### config.mk
export PLATFORM = ihp-sg13g2
export DESIGN_NAME = fcmp_pipe
export DESIGN_NICKNAME = d
export VERILOG_FILES = /design/src/rtl/fcmp_pkg.sv /design/src/rtl/fcmp_key.sv /design/src/rtl/fcmp_pipe.sv
export SDC_FILE = /design/constraint.sdc
export NUM_CORES = 1
export LEC_CHECK = 0
export BUFFER_PORTS_ARGS = -buffer_cell sg13g2_buf_2
export CAP_MARGIN = 20
export CELL_PAD_IN_SITES_DETAIL_PLACEMENT = 2
export CELL_PAD_IN_SITES_GLOBAL_PLACEMENT = 2
export CORE_MARGIN = 24
export CORE_UTILIZATION = 41
export CTS_CLUSTER_DIAMETER = 60
export DETAILED_ROUTE_END_ITERATION = 6
export PLACE_DENSITY_LB_ADDON = 0.1
export SYNTH_ARGS = -nofsm -noshare
export SYNTH_HDL_FRONTEND = slang
export SYNTH_SLANG_ARGS = --single-unit
### constraint.sdc
create_clock -name clk -period 2.4 [get_ports clk]
set_clock_uncertainty 0.15 [all_clocks]
set_input_delay 0.48 -clock clk [delete_from_list [all_inputs] [get_ports clk]]
set_output_delay 0.48 -clock clk [all_outputs]
set_load 0.005 [all_outputs]
### src/rtl/fcmp_pkg.sv
// Shared definitions for the FP compare/select pipe: op codes, operand class bits,
// and the canonical quiet NaN pattern.
package fcmp_pkg;

   localparam logic [2:0] FCMP_EQ  = 3'd0;
   localparam logic [2:0] FCMP_LT  = 3'd1;
   localparam logic [2:0] FCMP_LE  = 3'd2;
   localparam logic [2:0] FCMP_MIN = 3'd3;
   localparam logic [2:0] FCMP_MAX = 3'd4;

   // Widest operand the qNaN helper can build; callers truncate to their width.
   localparam int FCMP_QNAN_W = 128;

   typedef struct packed {
      logic is_zero;
      logic is_nan;
      logic is_snan;
   } fcmp_class_t;

   // {sign=0, exponent all ones, mantissa MSB set, rest zero}
   function automatic logic [FCMP_QNAN_W-1:0] fcmp_canon_qnan(input int exp_w, input int man_w);
      logic [FCMP_QNAN_W-1:0] q;
      q = '0;
      for (int i = 0; i < FCMP_QNAN_W; i++) begin
         if (i == man_w - 1 || (i >= man_w && i < man_w + exp_w)) q[i] = 1'b1;
      end
      return q;
   endfunction

endpackage

### src/rtl/fcmp_key.sv
// Maps an IEEE-style operand onto an unsigned ordering key plus its NaN/zero class.
// Both zeros share one key, so -0 and +0 compare equal.
module fcmp_key
   import fcmp_pkg::*;
#(
   parameter int EXP_W = 8,
   parameter int MAN_W = 23
) (
   input  logic [EXP_W+MAN_W:0] x,
   output logic [EXP_W+MAN_W:0] key,
   output fcmp_class_t          cls
);

   localparam int W = 1 + EXP_W + MAN_W;

   logic         exp_ones;
   logic         man_nz;
   logic [W-1:0] mag;

   assign exp_ones    = &x[W-2:MAN_W];
   assign man_nz      = |x[MAN_W-1:0];
   assign cls.is_zero = ~|x[W-2:0];
   assign cls.is_nan  = exp_ones & man_nz;
   assign cls.is_snan = exp_ones & man_nz & ~x[MAN_W-1];

   // Negatives are inverted so larger magnitude sorts lower; positives get the MSB set.
   assign mag = cls.is_zero ? '0 : x;
   assign key = mag[W-1] ? ~mag : (mag | {1'b1, {(W-1){1'b0}}});

endmodule

### src/rtl/fcmp_pipe.sv
// Pipelined FP compare/select unit (FEQ/FLT/FLE/FMIN/FMAX) with valid/ready on both
// sides, full back-pressure, flush, and an opaque tag carried alongside each op.
module fcmp_pipe
   import fcmp_pkg::*;
#(
   parameter int EXP_W     = 8,
   parameter int MAN_W     = 23,
   parameter int STAGES    = 2,
   parameter int TAG_W     = 6,
   parameter int NAN_AWARE = 1
) (
   input  logic                  clk,
   input  logic                  rst,
   input  logic                  flush,
   input  logic                  in_valid,
   output logic                  in_ready,
   input  logic [2:0]            in_op,
   input  logic [EXP_W+MAN_W:0]  in_x1,
   input  logic [EXP_W+MAN_W:0]  in_x2,
   input  logic [TAG_W-1:0]      in_tag,
   output logic                  out_valid,
   input  logic                  out_ready,
   output logic [EXP_W+MAN_W:0]  out_y,
   output logic [TAG_W-1:0]      out_tag,
   output logic                  out_nv
);

   localparam int           W    = 1 + EXP_W + MAN_W;
   localparam logic [W-1:0] QNAN = W'(fcmp_canon_qnan(EXP_W, MAN_W));

   typedef struct packed {
      logic [2:0]       op;
      logic [TAG_W-1:0] tag;
      logic [W-1:0]     x1;
      logic [W-1:0]     x2;
      logic [W-1:0]     k1;
      logic [W-1:0]     k2;
      fcmp_class_t      c1;
      fcmp_class_t      c2;
   } stage_t;

   stage_t       in_stage;
   stage_t       cmp;
   logic         load_out;
   logic [W-1:0] res_y;
   logic         res_nv;

   fcmp_key #(.EXP_W(EXP_W), .MAN_W(MAN_W)) u_key1 (.x(in_x1), .key(in_stage.k1), .cls(in_stage.c1));
   fcmp_key #(.EXP_W(EXP_W), .MAN_W(MAN_W)) u_key2 (.x(in_x2), .key(in_stage.k2), .cls(in_stage.c2));

   assign in_stage.op  = in_op;
   assign in_stage.tag = in_tag;
   assign in_stage.x1  = in_x1;
   assign in_stage.x2  = in_x2;

   generate
      if (STAGES == 2) begin : g_two
         stage_t s0;
         logic   v0;
         logic   adv0;

         assign adv0     = v0 & (~out_valid | out_ready);
         assign in_ready = ~v0 | adv0;
         assign load_out = adv0;
         assign cmp      = s0;

         always_ff @(posedge clk) begin
            if (rst || flush)             v0 <= 1'b0;
            else if (in_valid && in_ready) v0 <= 1'b1;
            else if (adv0)                v0 <= 1'b0;
         end

         // NOTE: payload registers carry no reset; the stage valid bit alone qualifies them.
         always_ff @(posedge clk) begin
            if (in_valid && in_ready) s0 <= in_stage;
         end
      end else if (STAGES == 1) begin : g_one
         assign in_ready = ~out_valid | out_ready;
         assign load_out = in_valid & in_ready;
         assign cmp      = in_stage;
      end else begin : g_bad
         $error("fcmp_pipe: STAGES must be 1 or 2");
      end
   endgenerate

   logic lt, eq, zero_tie, any_nan, any_snan, both_nan, pick_min_a, pick_max_a;

   assign lt         = cmp.k1 < cmp.k2;
   assign eq         = cmp.k1 == cmp.k2;
   // Equal zeros of opposite sign: the sign bit decides min/max.
   assign zero_tie   = eq & cmp.c1.is_zero & cmp.c2.is_zero;
   assign pick_min_a = lt | (zero_tie & cmp.x1[W-1]);
   assign pick_max_a = ~lt & ~(zero_tie & cmp.x1[W-1]);
   assign any_nan    = (NAN_AWARE != 0) & (cmp.c1.is_nan | cmp.c2.is_nan);
   assign both_nan   = (NAN_AWARE != 0) & cmp.c1.is_nan & cmp.c2.is_nan;
   assign any_snan   = (NAN_AWARE != 0) & (cmp.c1.is_snan | cmp.c2.is_snan);

   always_comb begin
      res_y  = '0;
      res_nv = 1'b0;
      case (cmp.op)
         FCMP_EQ: begin
            res_y[0] = eq & ~any_nan;
            res_nv   = any_snan;
         end
         FCMP_LT: begin
            res_y[0] = lt & ~any_nan;
            res_nv   = any_nan;
         end
         FCMP_LE: begin
            res_y[0] = (lt | eq) & ~any_nan;
            res_nv   = any_nan;
         end
         FCMP_MIN, FCMP_MAX: begin
            res_nv = any_snan;
            if (both_nan)                              res_y = QNAN;
            else if (any_nan && cmp.c1.is_nan)         res_y = cmp.x2;
            else if (any_nan)                          res_y = cmp.x1;
            else if (cmp.op == FCMP_MIN)               res_y = pick_min_a ? cmp.x1 : cmp.x2;
            else                                       res_y = pick_max_a ? cmp.x1 : cmp.x2;
         end
         default: res_nv = 1'b1;
      endcase
   end

   always_ff @(posedge clk) begin
      if (rst) begin
         out_valid <= 1'b0;
         out_y     <= '0;
         out_tag   <= '0;
         out_nv    <= 1'b0;
      end else begin
         if (flush)          out_valid <= 1'b0;
         else if (load_out)  out_valid <= 1'b1;
         else if (out_ready) out_valid <= 1'b0;
         if (load_out) begin
            out_y   <= res_y;
            out_tag <= cmp.tag;
            out_nv  <= res_nv;
         end
      end
   end

endmodule

Word level (Yosys, flattened, before mapping)
Index checks and enable logic that the tools add are counted.

operators by class
  bitwise operators = 28
  muxes and demuxes = 17
  reductions and logical operators = 18
  order comparisons = 1
  equal/unequal tests = 5

operators with widths
  cell                  number
  $mux W32              8
  $mux W31              3
  $not A32 Y32          2
  $reduce_or A31 Y1     2
  $reduce_or A23 Y1     2
  $eq A32 B32 Y1        1
  $lt A32 B32 Y1        1
  $reduce_and A8 Y1     2
  $and A1 B1 Y1         13
  $not A1 Y1            7
  $eq A3 B2 Y1 const B  2
  $or A1 B1 Y1          6
  $reduce_or A2 Y1      3
  $mux W1               4
  $pmux W1 S4           1
  $reduce_bool A2 Y1    2
  $eq A3 B1 Y1 const B  1
  $eq A3 B3 Y1 const B  1
  $logic_not A3 Y1      1
  $reduce_or A3 Y1      1
  $logic_and A1 B1 Y1   2
  $logic_not A1 Y1      2
  $pmux W1 S2           1
  $logic_or A1 B1 Y1    1

word-level totals
  logic and storage cells = 88
  output and inout bits = 41
  flip-flop bits (word level) = 184

Logic depth before layout (Yosys ltp)
Gate-level depths: netlist of the first run.

  depth after elaboration = 12
  depth in mapped cells = 13
  depth with buffers taken out = 10

Cells and area by module
Synthesis of the first run repeated with hierarchy kept, for this count alone.

second synthesis, totals
  cell total of the unflattened synthesis = 784
  area total of the unflattened synthesis = 16784.9 µm²

modules (own cells, without submodules)
  module     area each (µm²)  times used  sequential area each (µm²)  cells an instance
  fcmp_pipe  15355.2          1           9013.9                      678
  fcmp_key   714.9            2           0.0                         53

Worst setup path after synthesis of the first run
OpenSTA, ideal clock, no wires.

  kind = reg-to-reg
  start = register g_two.s0 (netlist bit cmp[29])
  end = register out_y[10]
  data arrival time = 1.729 ns
  path slack = 0.402 ns
  setup time = 0.119 ns
  cell stages (with the launch flop) = 14
  path buffers = 3
  cell sequence = dfrbpq_1 > xnor2_1 > nand4_1 > nor4_2 > nand4_1 > a21o_1 > and4_1 > buf_4 > a221oi_1 > nand3b_1 > buf_8 > buf_16 > mux2_1 > a21o_1

between the ends
  word-level cells in the longest chain between the ends = 12
  elaborated cells between the ends (all ways) = 16

RTL lines
  element                                                 line              text
  start, declared                                         fcmp_pipe.sv:58   stage_t s0;
  start signal, assigned                                  fcmp_pipe.sv:75   if (in_valid && in_ready) s0 <= in_stage;
  branches (longest 7 deep; another with $lt A32 B32 Y1)  --
  $mux W32 (*)                                            fcmp_pipe.sv:119  else if (cmp.op == FCMP_MIN) res_y = pick_min_a ? cmp.x1 : cmp.x2;
  $mux W32 (*)                                            fcmp_pipe.sv:118  else if (any_nan) res_y = cmp.x1;
  $mux W32 (*)                                            fcmp_pipe.sv:117  else if (any_nan && cmp.c1.is_nan) res_y = cmp.x2;
  $mux W32 (*)                                            fcmp_pipe.sv:116  if (both_nan) res_y = QNAN;
  $mux W31 (*)                                            fcmp_pipe.sv:101  case (cmp.op)
  end signal, assigned                                    fcmp_pipe.sv:137  out_y <= res_y;
  end, declared                                           fcmp_pipe.sv:23   output logic [EXP_W+MAN_W:0] out_y,

Every way passes the cells marked *.
A chain may end at the register's enable or synchronous reset.

Worst setup path after layout of the first run
  start = register g_two.s0 (netlist bit cmp[52])
  end = register out_y[20]

The elaborated chain is that of the path after synthesis.

==> impl_metrics.json, run 1 <==
{
  "status": "complete, but fails checks",
  "violations": "max-fanout violations",
  "drv_cap": 0,
  "syn-instance-count": 864,
  "ys_top_cells_by_count": "dfrbpq_1, mux2_1, nand2_1, o21ai_1, xnor2_1",
  "critical_path_class": "flop to flop",
  "routedWlPerCell_um": 30.2,
  "tapCellCount": 0,
  "crit_arrival_ns": 2.34,
  "hp-start": "flush",
  "initial_core_util_pct": 42.0,
  "synth_area_mm2": 0.0166,
  "holdPathEnd": "g_two.v0$_SDFFE_PP0P_",
  "slew_violations": 0,
  "cts.sinks": 184,
  "dpl.hpwl_um": 29900,
  "insertion_delay_ns": 0.38,
  "num-nets-final": 1318,
  "routed_wl_um": 37700,
  "drive_gt1_share_pct": 16.1,
  "die_x_um": 249,
  "clk_pin_slew_ns": 0.03,
  "place.gp.congestion": 0.523,
  "numCtsBuffers": 49,
  "fin_area_mm2": 0.0208,
  "fillers": 2408,
  "ys_warn_count": 1,
  "final_antenna_net_count": 0,
  "grtUsageTotal_pct": 8.13,
  "worstPathRequired_ns": 2.51,
  "critPathLaunchType": "flop",
  "power_uw": 8430,
  "area_growth_pct": 25.5,
  "r2r_end": "out_y[20]$_SDFFE_PP0P_",
  "ys_seq_area_share_pct": 54.4,
  "tightest_slew_ns": 0.438,
  "max_freq_mhz": 448,
  "ys_ff_latch": 184,
  "fin_crit_ns": 2.23,
  "min_path_type": "input port to flop",
  "diodes": 0,
  "grt_max_degree": 17,
  "place_area_mm2": 0.0192,
  "r2r_slack_ns": 0.17,
  "grt_pass1_wl_um": 57300,
  "worst-path-max-fanout": 6,
  "yosys.area.top_type_share_pct": 54.4,
  "rows": 52,
  "gr-total-overflow": 0,
  "hold_viol": 0,
  "die_area_mm2": 0.0620,
  "first_pass_iters": 4,
  "hold_depth": 2,
  "multi_input_area_mm2": 0.00689,
  "drt-initial-drc-count": 315,
  "synth.distinct_cells": 32,
  "syn_avg_cell_area_um2": 19.2,
  "cts_max_path_buffers": 3,
  "num_io_pins": 119,
  "fin_crit_sh_pct": 93.0,
  "endpoint_kind": "flop",
  "cts-hold-fix-buffers": 0,
  "ir_worst_vdd_mv": 15.6,
  "yosys.area.top_type": "dfrbpq_1",
  "h-tree-depth": 5,
  "cts_tree": "built",
  "drcViolationCount": 0,
  "synth.top_cells.by_area": "dfrbpq_1, mux2_1, xnor2_1, o21ai_1, nand2_1",
  "grt_pass1_vias": 7773,
  "core_mm2": 0.0394,
  "finalSetupViolCount": 0,
  "power_density_mw_per_mm2": 405,
  "port_buffers": 118,
  "synth.most_common_cell": "dfrbpq_1",
  "antenna_found_initial": 0,
  "via_per_inst": 5.47,
  "drv_fanout": 1,
  "p_leak_uw": 1.27,
  "rr_worst_depth": 12,
  "die_h_um": 249,
  "relSlewSlack_pct": 82.5,
  "ys.flop_type": "dfrbpq_1",
  "root_buffer": "buf_8",
  "regToRegStartpoint": "cmp[52]$_DFFE_PP_",
  "vias": 6820,
  "regArea_mm2": 0.00901
}
==> worst max path at each step <==
stage / start / depth (start not counted) / to / slack, ns
after floorplan: cmp[29]$_DFFE_PP_ / 13 / out_y[10]$_SDFFE_PP0P_ / 0.40
after global placement: in_x1[3] / 9 / cmp[54]$_DFFE_PP_ / 0.04
after detailed placement: in_x1[3] / 9 / cmp[56]$_DFFE_PP_ / -0.02
after CTS: cmp[29]$_DFFE_PP_ / 12 / out_y[20]$_SDFFE_PP0P_ / 0.05
after global routing: cmp[32]$_DFFE_PP_ / 13 / out_y[20]$_SDFFE_PP0P_ / -0.02
final: cmp[52]$_DFFE_PP_ / 12 / out_y[20]$_SDFFE_PP0P_ / 0.17
==> metrics by stage <==
stage | setup TNS [ns] | utilization [%] | hold slack (ns) | cells | worst slack [ns]
after floorplan | 0 | - | 0.112 | 1047 | 0.402
after global placement | 0 | 48.6 | 0.122 | 1184 | 0.0382
after detailed placement | -0.0164 | 48.6 | 0.127 | 1185 | -0.0164
after CTS | 0 | 52.5 | 0.0482 | 1242 | 0.0511
after global routing | -0.0750 | 52.7 | 0.0461 | 1246 | -0.0170
final | 0 | 52.7 | 0.0787 | 1246 | 0.167
==> where the power goes <==
group          internal [µW]  switching [µW]
sequential              4420             137
combinational            447             429
clock                   1990            1000
==> sequential cells by signal, indices dropped and copies added (netlist names) <==
register	count
out_y	32
g_two.v0	1
out_tag	6
out_nv	1
cmp	143
out_valid	1
==> placed cells by master, fill, tap and decap left out, drive strengths merged <==
| cell type | instances |
|---|---|
| buf | 241 |
| dfrbpq | 184 |
| tiehi | 184 |
| nand2 | 106 |
| mux2 | 106 |
| o21ai | 93 |
| xnor2 | 74 |
| inv | 44 |
| a21o | 27 |
| nor2 | 26 |
| and2 | 26 |
| nor4 | 21 |
| a21oi | 18 |
| nand4 | 14 |
| nor2b | 14 |
| nand2b | 14 |
| xor2 | 11 |
| nor3 | 11 |
| a221oi | 8 |
| nand3 | 6 |
| and3 | 4 |
| a22oi | 4 |
| or4 | 3 |
| nand3b | 2 |
| or3 | 2 |
| and4 | 2 |
| or2 | 1 |
==> cells by family after synthesis <==
group,share of synthesized area [%]
xor gates and xnor gates,7.45
buffers and inverters,4.07
and+or+nand+nor,13.3
DFF,54.4
AOI/OAI and AO/OA,9.11
other,0.0438
muxes,11.6
==> critical path, cell delays in order (launching register included) <==
cell	delay [ns]
dfrbpq_1	0.21
xor2_1	0.12
nor4_1	0.16
and4_2	0.22
nand4_1	0.17
a21o_1	0.16
and4_1	0.11
a221oi_1	0.14
nand3b_1	0.15
buf_8	0.12
buf_4	0.12
mux2_1	0.17
a21o_1	0.12
==> final cells by class <==
class,instances,area share (%)
clock inverters,8,0.210
multi-input cells,593,33.2
flip-flops and latches,184,43.4
clock buffers,49,7.24
repair buffers,192,8.63
tie cells,184,6.43
inverters,36,0.943
==> layer usage <==
metal / wire, µm / vias to the layer above / track usage [%] / part of all wire [%]
Metal1: - / 3685 / - / -
Metal2: 21400 / 3104 / 20.8 / 57
Metal3: 16200 / 31 / 12.6 / 43
Metal4: 106 / 0 / 0 / 0.28
Metal5: 0 / - / 0 / 0
==> repair_timing <==
action / 4_1_cts / 5_1_grt
resized for setup: 0 / 8
setup buffers: 0 / 4
setup endpoints to repair: 0 / 21
Power figures use the tool's default switching activity.
==> run 2: changes to the inputs <==
--- a/config.mk
+++ b/config.mk
@@ -9,6 +9,7 @@
 export CAP_MARGIN = 20
 export CELL_PAD_IN_SITES_DETAIL_PLACEMENT = 2
 export CELL_PAD_IN_SITES_GLOBAL_PLACEMENT = 2
+export CORE_ASPECT_RATIO = 1.4
 export CORE_MARGIN = 24
 export CORE_UTILIZATION = 41
 export CTS_CLUSTER_DIAMETER = 60
==> run 2 against run 1 <==
  * The flow still finishes with violations (max-fanout violations)
  * Critical path depth did not move
  * Total power rose by 0.11%
  * Final area barely moved
  * Fmax fell by 0.91%
==> impl_metrics.json, run 2 (synthesis gave the netlist of run 1 again) <==
{
  "slew_violations": 0,
  "status": "complete, but fails checks",
  "critPathLaunchType": "flop",
  "fin_crit_sh_pct": 93.9,
  "port_buffers": 118,
  "initial_core_util_pct": 41.7,
  "crit_arrival_ns": 2.36,
  "place.gp.congestion": 0.513,
  "cts_tree": "built",
  "max_freq_mhz": 444,
  "power_uw": 8430,
  "finalSetupViolCount": 0,
  "clk_pin_slew_ns": 0.03,
  "drt-initial-drc-count": 317,
  "first_pass_iters": 4,
  "dpl.hpwl_um": 29700,
  "largest_reg_flops": 143,
  "endpoint_kind": "flop",
  "rows": 62,
  "num_io_pins": 119,
  "hold_viol": 0,
  "drv_fanout": 1,
  "root_buffer": "buf_8",
  "cts_max_path_buffers": 3,
  "die_x_um": 218,
  "ir_worst_vdd_mv": 9.18,
  "fin_crit_ns": 2.25,
  "fin_hold_ws_ns": 0.0832,
  "relSlewSlack_pct": 83.4,
  "min_path_type": "input port to flop",
  "die_area_mm2": 0.0623,
  "tightest_slew_ns": 0.416,
  "numCtsBuffers": 49,
  "drv_cap": 0,
  "place_area_mm2": 0.0192,
  "drcViolationCount": 0,
  "power_density_mw_per_mm2": 406,
  "worst-path-max-fanout": 8,
  "core_mm2": 0.0397,
  "routed_wl_um": 37900,
  "violations": "max-fanout violations",
  "drive_gt1_share_pct": 15.6,
  "diodes": 0,
  "finalSetupTns_ns": 0,
  "num-nets-final": 1315,
  "final_antenna_net_count": 0,
  "antenna_found_initial": 0,
  "cts.sinks": 184,
  "gr-total-overflow": 0,
  "routedWlPerCell_um": 30.5,
  "area_growth_pct": 25.4,
  "insertion_delay_ns": 0.38,
  "final_cell_mix": "tiehi, dfrbpq_1, buf_2, nand2_1, mux2_1",
  "grt_max_degree": 17,
  "fin_area_mm2": 0.0208,
  "die_h_um": 286,
  "post-place-ws_ns": -0.0549,
  "tapCellCount": 0,
  "vias": 6931,
  "h-tree-depth": 5,
  "p_leak_uw": 1.28,
  "setup_slack_ns": 0.147,
  "worstPathRequired_ns": 2.51,
  "final_common_cell": "tiehi",
  "grt_pass1_vias": 7654,
  "via_per_inst": 5.58,
  "grtUsageTotal_pct": 8.17,
  "grt_pass1_wl_um": 57400,
  "critical_path_class": "flop to flop"
}
==> run 2: cell types whose count changed in the layout (fill, tap and decap cells not counted), moves of 2 or more <==
| cell | change |
|---|---|
| nand2b_1 | +2 |
| dfrbpq_1 | -2 |
| nand2b_2 | -2 |
| buf_2 | -7 |
| dfrbpq_2 | +2 |
| buf_4 | +2 |
| buf_8 | +2 |
==> run 2: cell type report <==
cell class	count	area [µm²]
fill	2425	18900
inverter	36	196
tie	184	1340
timing repair buffer	189	1810
multi-input combinational	593	6870
clock buffer	49	1500
sequential	184	9020
clock inverter	8	43.5
==> run 2: stage by stage <==
| step | instances | utilization, % |
|---|---|---|
| floorplan | 1047 | - |
| global placement | 1184 | 48.4 |
| detailed placement | 1184 | 48.4 |
| CTS | 1241 | 52.3 |
| global route | 1243 | 52.3 |
| finish | 1243 | 52.3 |
==> run 2: critical path, stage by stage (launching register included) <==
cell and delay (ns):
dfrbpq_1 0.21, xnor2_1 0.12, nand4_1 0.19, nor4_2 0.22
nand4_1 0.20, a21o_1 0.15, and4_1 0.12, a221oi_1 0.14
nand3b_1 0.13, buf_8 0.12, buf_8 0.10, mux2_1 0.16
a21o_1 0.12
==> run 2: per-layer routing <==
layer	vias up	GRT usage (%)	part of all wire, %	wire, µm
Metal4	0	0.0497	0.84	320
Metal5	-	0	0	0
Metal3	49	11.4	39	14800
Metal1	3693	-	-	-
Metal2	3189	22.6	60	22800
==> run 2: where the power goes <==
group / switching (µW) / internal [µW] / total [µW]
Combinational: 429 / 445 / 875
Sequential: 137 / 4420 / 4560
Clock: 1010 / 1990 / 3000
Total: 1580 / 6860 / 8430
==> run 2: worst paths after layout <==
check / endpoint / cells past startpoint / start / slack (ns)
setup reg to reg: out_y[4]$_SDFFE_PP0P_ / 12 / cmp[58]$_DFFE_PP_ / 0.15
hold reg to reg: out_y[26]$_SDFFE_PP0P_ / 2 / out_y[26]$_SDFFE_PP0P_ / 0.13
setup / recovery: out_y[4]$_SDFFE_PP0P_ / 12 / cmp[58]$_DFFE_PP_ / 0.15
hold / removal: out_valid$_SDFFE_PP0P_ / 2 / flush / 0.08
==> run 2: what timing repair did <==
| item | in CTS | in global routing |
|---|---|---|
| setup buffers | 0 | 2 |
| hold buffers | 0 | 0 |
| gates resized for setup | 0 | 2 |
| setup endpoints to repair | 0 | 29 |
==> run 3: changes to the inputs <==
--- a/config.mk
+++ b/config.mk
@@ -5,16 +5,18 @@
 export SDC_FILE = /design/constraint.sdc
 export NUM_CORES = 1
 export LEC_CHECK = 0
+export ABC_AREA = 1
 export BUFFER_PORTS_ARGS = -buffer_cell sg13g2_buf_2
 export CAP_MARGIN = 20
 export CELL_PAD_IN_SITES_DETAIL_PLACEMENT = 2
 export CELL_PAD_IN_SITES_GLOBAL_PLACEMENT = 2
 export CORE_ASPECT_RATIO = 1.4
 export CORE_MARGIN = 24
-export CORE_UTILIZATION = 41
+export CORE_UTILIZATION = 38
 export CTS_CLUSTER_DIAMETER = 60
 export DETAILED_ROUTE_END_ITERATION = 6
 export PLACE_DENSITY_LB_ADDON = 0.1
+export SKIP_CTS_REPAIR_TIMING = 1
 export SYNTH_ARGS = -nofsm -noshare
 export SYNTH_HDL_FRONTEND = slang
 export SYNTH_SLANG_ARGS = --single-unit
==> run 3 against run 2 <==
  * The flow still finishes with violations (max-fanout violations)
  * Register-to-register slack better by 0.08 ns
  * Area after synthesis up 3.1%
  * Final area up 2.7%
  * First-iteration DRC count up 19%
  * Clock power about the same
==> impl_metrics.json, run 3 <==
{
  "ys.flop_type": "dfrbpq_1",
  "crit_arrival_ns": 2.29,
  "power_density_mw_per_mm2": 390,
  "worst-path-max-fanout": 8,
  "num-nets-final": 1603,
  "cts_max_path_buffers": 3,
  "critPathTopFamily": "simple AND/OR/NAND/NOR gates",
  "dpl.hpwl_um": 34400,
  "synth_area_mm2": 0.0171,
  "grt_max_degree": 17,
  "syn_avg_cell_area_um2": 15.0,
  "path_buf_inv": 3,
  "grtUsagemetal3_pct": 12.3,
  "gr-total-overflow": 0,
  "grtUsageTotal_pct": 8.44,
  "switching_share_pct": 19.6,
  "hold_viol": 0,
  "drcViolationCount": 0,
  "use_metal4_pct": 0,
  "numCtsBuffers": 49,
  "finalSetupViolCount": 0,
  "drv_fanout": 1,
  "ys_seq_area_share_pct": 52.8,
  "pwr-share-clk_pct": 35.9,
  "insertion_delay_ns": 0.38,
  "switchingPower_uw": 1630,
  "die_x_um": 227,
  "slew_violations": 0,
  "routed_wl_um": 42600,
  "cts.sinks": 184,
  "ys_ff_latch": 184,
  "slowest_stage": "dfrbpq_1",
  "fillers": 2977,
  "num_io_pins": 119,
  "use_metal2_pct": 22.6,
  "intPower_uw": 6700,
  "synth.top_cells.by_area": "dfrbpq_1, nand2_1, o21ai_1, inv_1, a21oi_1",
  "root_buffer": "buf_8",
  "place_area_mm2": 0.0198,
  "final_cell_mix": "nand2_1, dfrbpq_1, tiehi, o21ai_1, inv_1",
  "pwr-share-comb_pct": 10.0,
  "rsz0062_at_grt": "false",
  "endpoint_kind": "flop",
  "diodes": 0,
  "area_growth_pct": 25.0,
  "largest_reg_flops": 143,
  "vias": 8130,
  "cts_tree": "built",
  "grt_pass1_wl_um": 64500,
  "port_buffers": 118,
  "first_pass_iters": 4,
  "core_mm2": 0.0440,
  "via_per_inst": 5.31,
  "ir_worst_vdd_mv": 12.5,
  "yosys.area.top_type_share_pct": 52.8,
  "die_h_um": 299,
  "tightest_slew_ns": 0.352,
  "ys_top_cells_by_count": "nand2_1, dfrbpq_1, o21ai_1, inv_1, a21oi_1",
  "final_common_cell": "nand2_1",
  "critPathLaunchType": "flop",
  "crit_path_max_incr_delay_ns": 0.22,
  "drt-initial-drc-count": 377,
  "initial_core_util_pct": 38.8,
  "synth.most_common_cell": "nand2_1",
  "die_area_mm2": 0.0679,
  "relSlewSlack_pct": 86.0,
  "rows": 65,
  "final_antenna_net_count": 0,
  "min_path_type": "input port to flop",
  "fin_crit_sh_pct": 90.8,
  "syn-instance-count": 1135,
  "crit_chain": "inv_2 -> nand2_1 -> o21ai_1 -> nand2b_1 -> nor3_2 -> nand2_1 -> nor2_2 -> nand2_2 -> nor2_2 -> nand2_2 -> nand3_1 -> nand3_1 -> buf_1 -> buf_2 -> nand3_1 -> nand2_1 -> nor2_1 -> nor2b_1 -> nor2b_1",
  "fin_area_mm2": 0.0213,
  "routedWlPerCell_um": 27.8,
  "drv_cap": 0,
  "status": "complete, but fails checks",
  "worstPathRequired_ns": 2.51,
  "antenna_found_initial": 0,
  "clk_pin_slew_ns": 0.03,
  "pwr-share-seq_pct": 54.1,
  "fin_crit_ns": 2.18,
  "p_leak_uw": 1.48,
  "tapCellCount": 0,
  "max_freq_mhz": 459,
  "synth.distinct_cells": 31,
  "drive_gt1_share_pct": 17.0,
  "grt_pass1_vias": 9015,
  "ys_warn_count": 1,
  "yosys.area.top_type": "dfrbpq_1",
  "top_usage_layer": "Metal2",
  "final_core_util_pct": 48.5,
  "place.gp.congestion": 0.527,
  "critical_path_class": "flop to flop",
  "h-tree-depth": 5,
  "violations": "max-fanout violations"
}
## run 3: area by class of cell
cell class                      count  area, µm²  share of cell area [%]
Clock inverter                      8       43.5                   0.204
Inverter                          155        882                    4.13
Timing Repair Buffer              215       1930                    9.04
Clock buffer                       49       1500                    7.05
Sequential cell                   184       9010                    42.2
Tie cell                          184       1340                    6.26
Multi-Input combinational cell    736       6630                    31.1
## run 3: metal layers
layer | wire length [µm] | share of wire (%)
Metal3 | 17100 | 40
Metal5 | 0 | 0
Metal2 | 25200 | 59
Metal4 | 293 | 0.69
## run 3: logic make-up after synthesis
group                  Yosys count  synth area share [%]
flip-flops                     184                  52.8
other                            1                0.0425
XOR/XNOR                        38                  3.23
AND/OR/NAND/NOR                454                  22.2
multiplexers                     6                 0.638
buffers and inverters          214                  8.31
AO/OA/AOI/OAI                  238                  12.8
## run 3: power by group through the flow
stage          Sequential (µW)  Combinational [µW]  Clock [µW]
3_3_place_gp              4530                 798           0
5_1_grt                   4530                 942        3170
2_1_floorplan             4500                 571           0
3_5_place_dp              4540                 825           0
6_report                  4510                 832        2990
4_1_cts                   4510                 833        3030
## run 3: path summary, 6_finish.rpt
| kind | from | endpoint | slack, ns | depth (start not counted) |
|---|---|---|---|---|
| setup reg to reg | cmp[25]$_DFFE_PP_ | out_y[27]$_SDFFE_PP0P_ | 0.22 | 19 |
| hold / removal | in_x1[22] | cmp[3]$_DFFE_PP_ | 0.12 | 2 |
| hold reg to reg | out_tag[4]$_SDFFE_PP0P_ | out_tag[4]$_SDFFE_PP0P_ | 0.14 | 2 |
| setup / recovery | cmp[25]$_DFFE_PP_ | out_y[27]$_SDFFE_PP0P_ | 0.22 | 19 |
## run 3: worst reg2reg max path: stages, from the launching register on
cell and delay [ns]:
dfrbpq_1 0.22, inv_2 0.06, nand2_1 0.05, o21ai_1 0.07
nand2b_1 0.14, nor3_2 0.11, nand2_1 0.09, nor2_2 0.12
nand2_2 0.10, nor2_2 0.06, nand2_2 0.07, nand3_1 0.06
nand3_1 0.14, buf_1 0.17, buf_2 0.14, nand3_1 0.05
nand2_1 0.06, nor2_1 0.09, nor2b_1 0.05, nor2b_1 0.05
## run 3: metrics by stage
| stage | TNS, ns | hold slack, ns | total power, µW | setup WS, ns | instances |
|---|---|---|---|---|---|
| final | 0 | 0.119 | 8330 | 0.222 | 1531 |
| after global routing | 0 | 0.0739 | 8640 | 0.0249 | 1531 |
| after CTS | 0 | 0.0940 | 8370 | 0.134 | 1531 |
| after detailed placement | -0.00845 | 0.132 | 5360 | -0.00845 | 1474 |
| after global placement | 0 | 0.125 | 5330 | 0.0285 | 1474 |
| after floorplan | 0 | 0.118 | 5070 | 0.585 | 1318 |
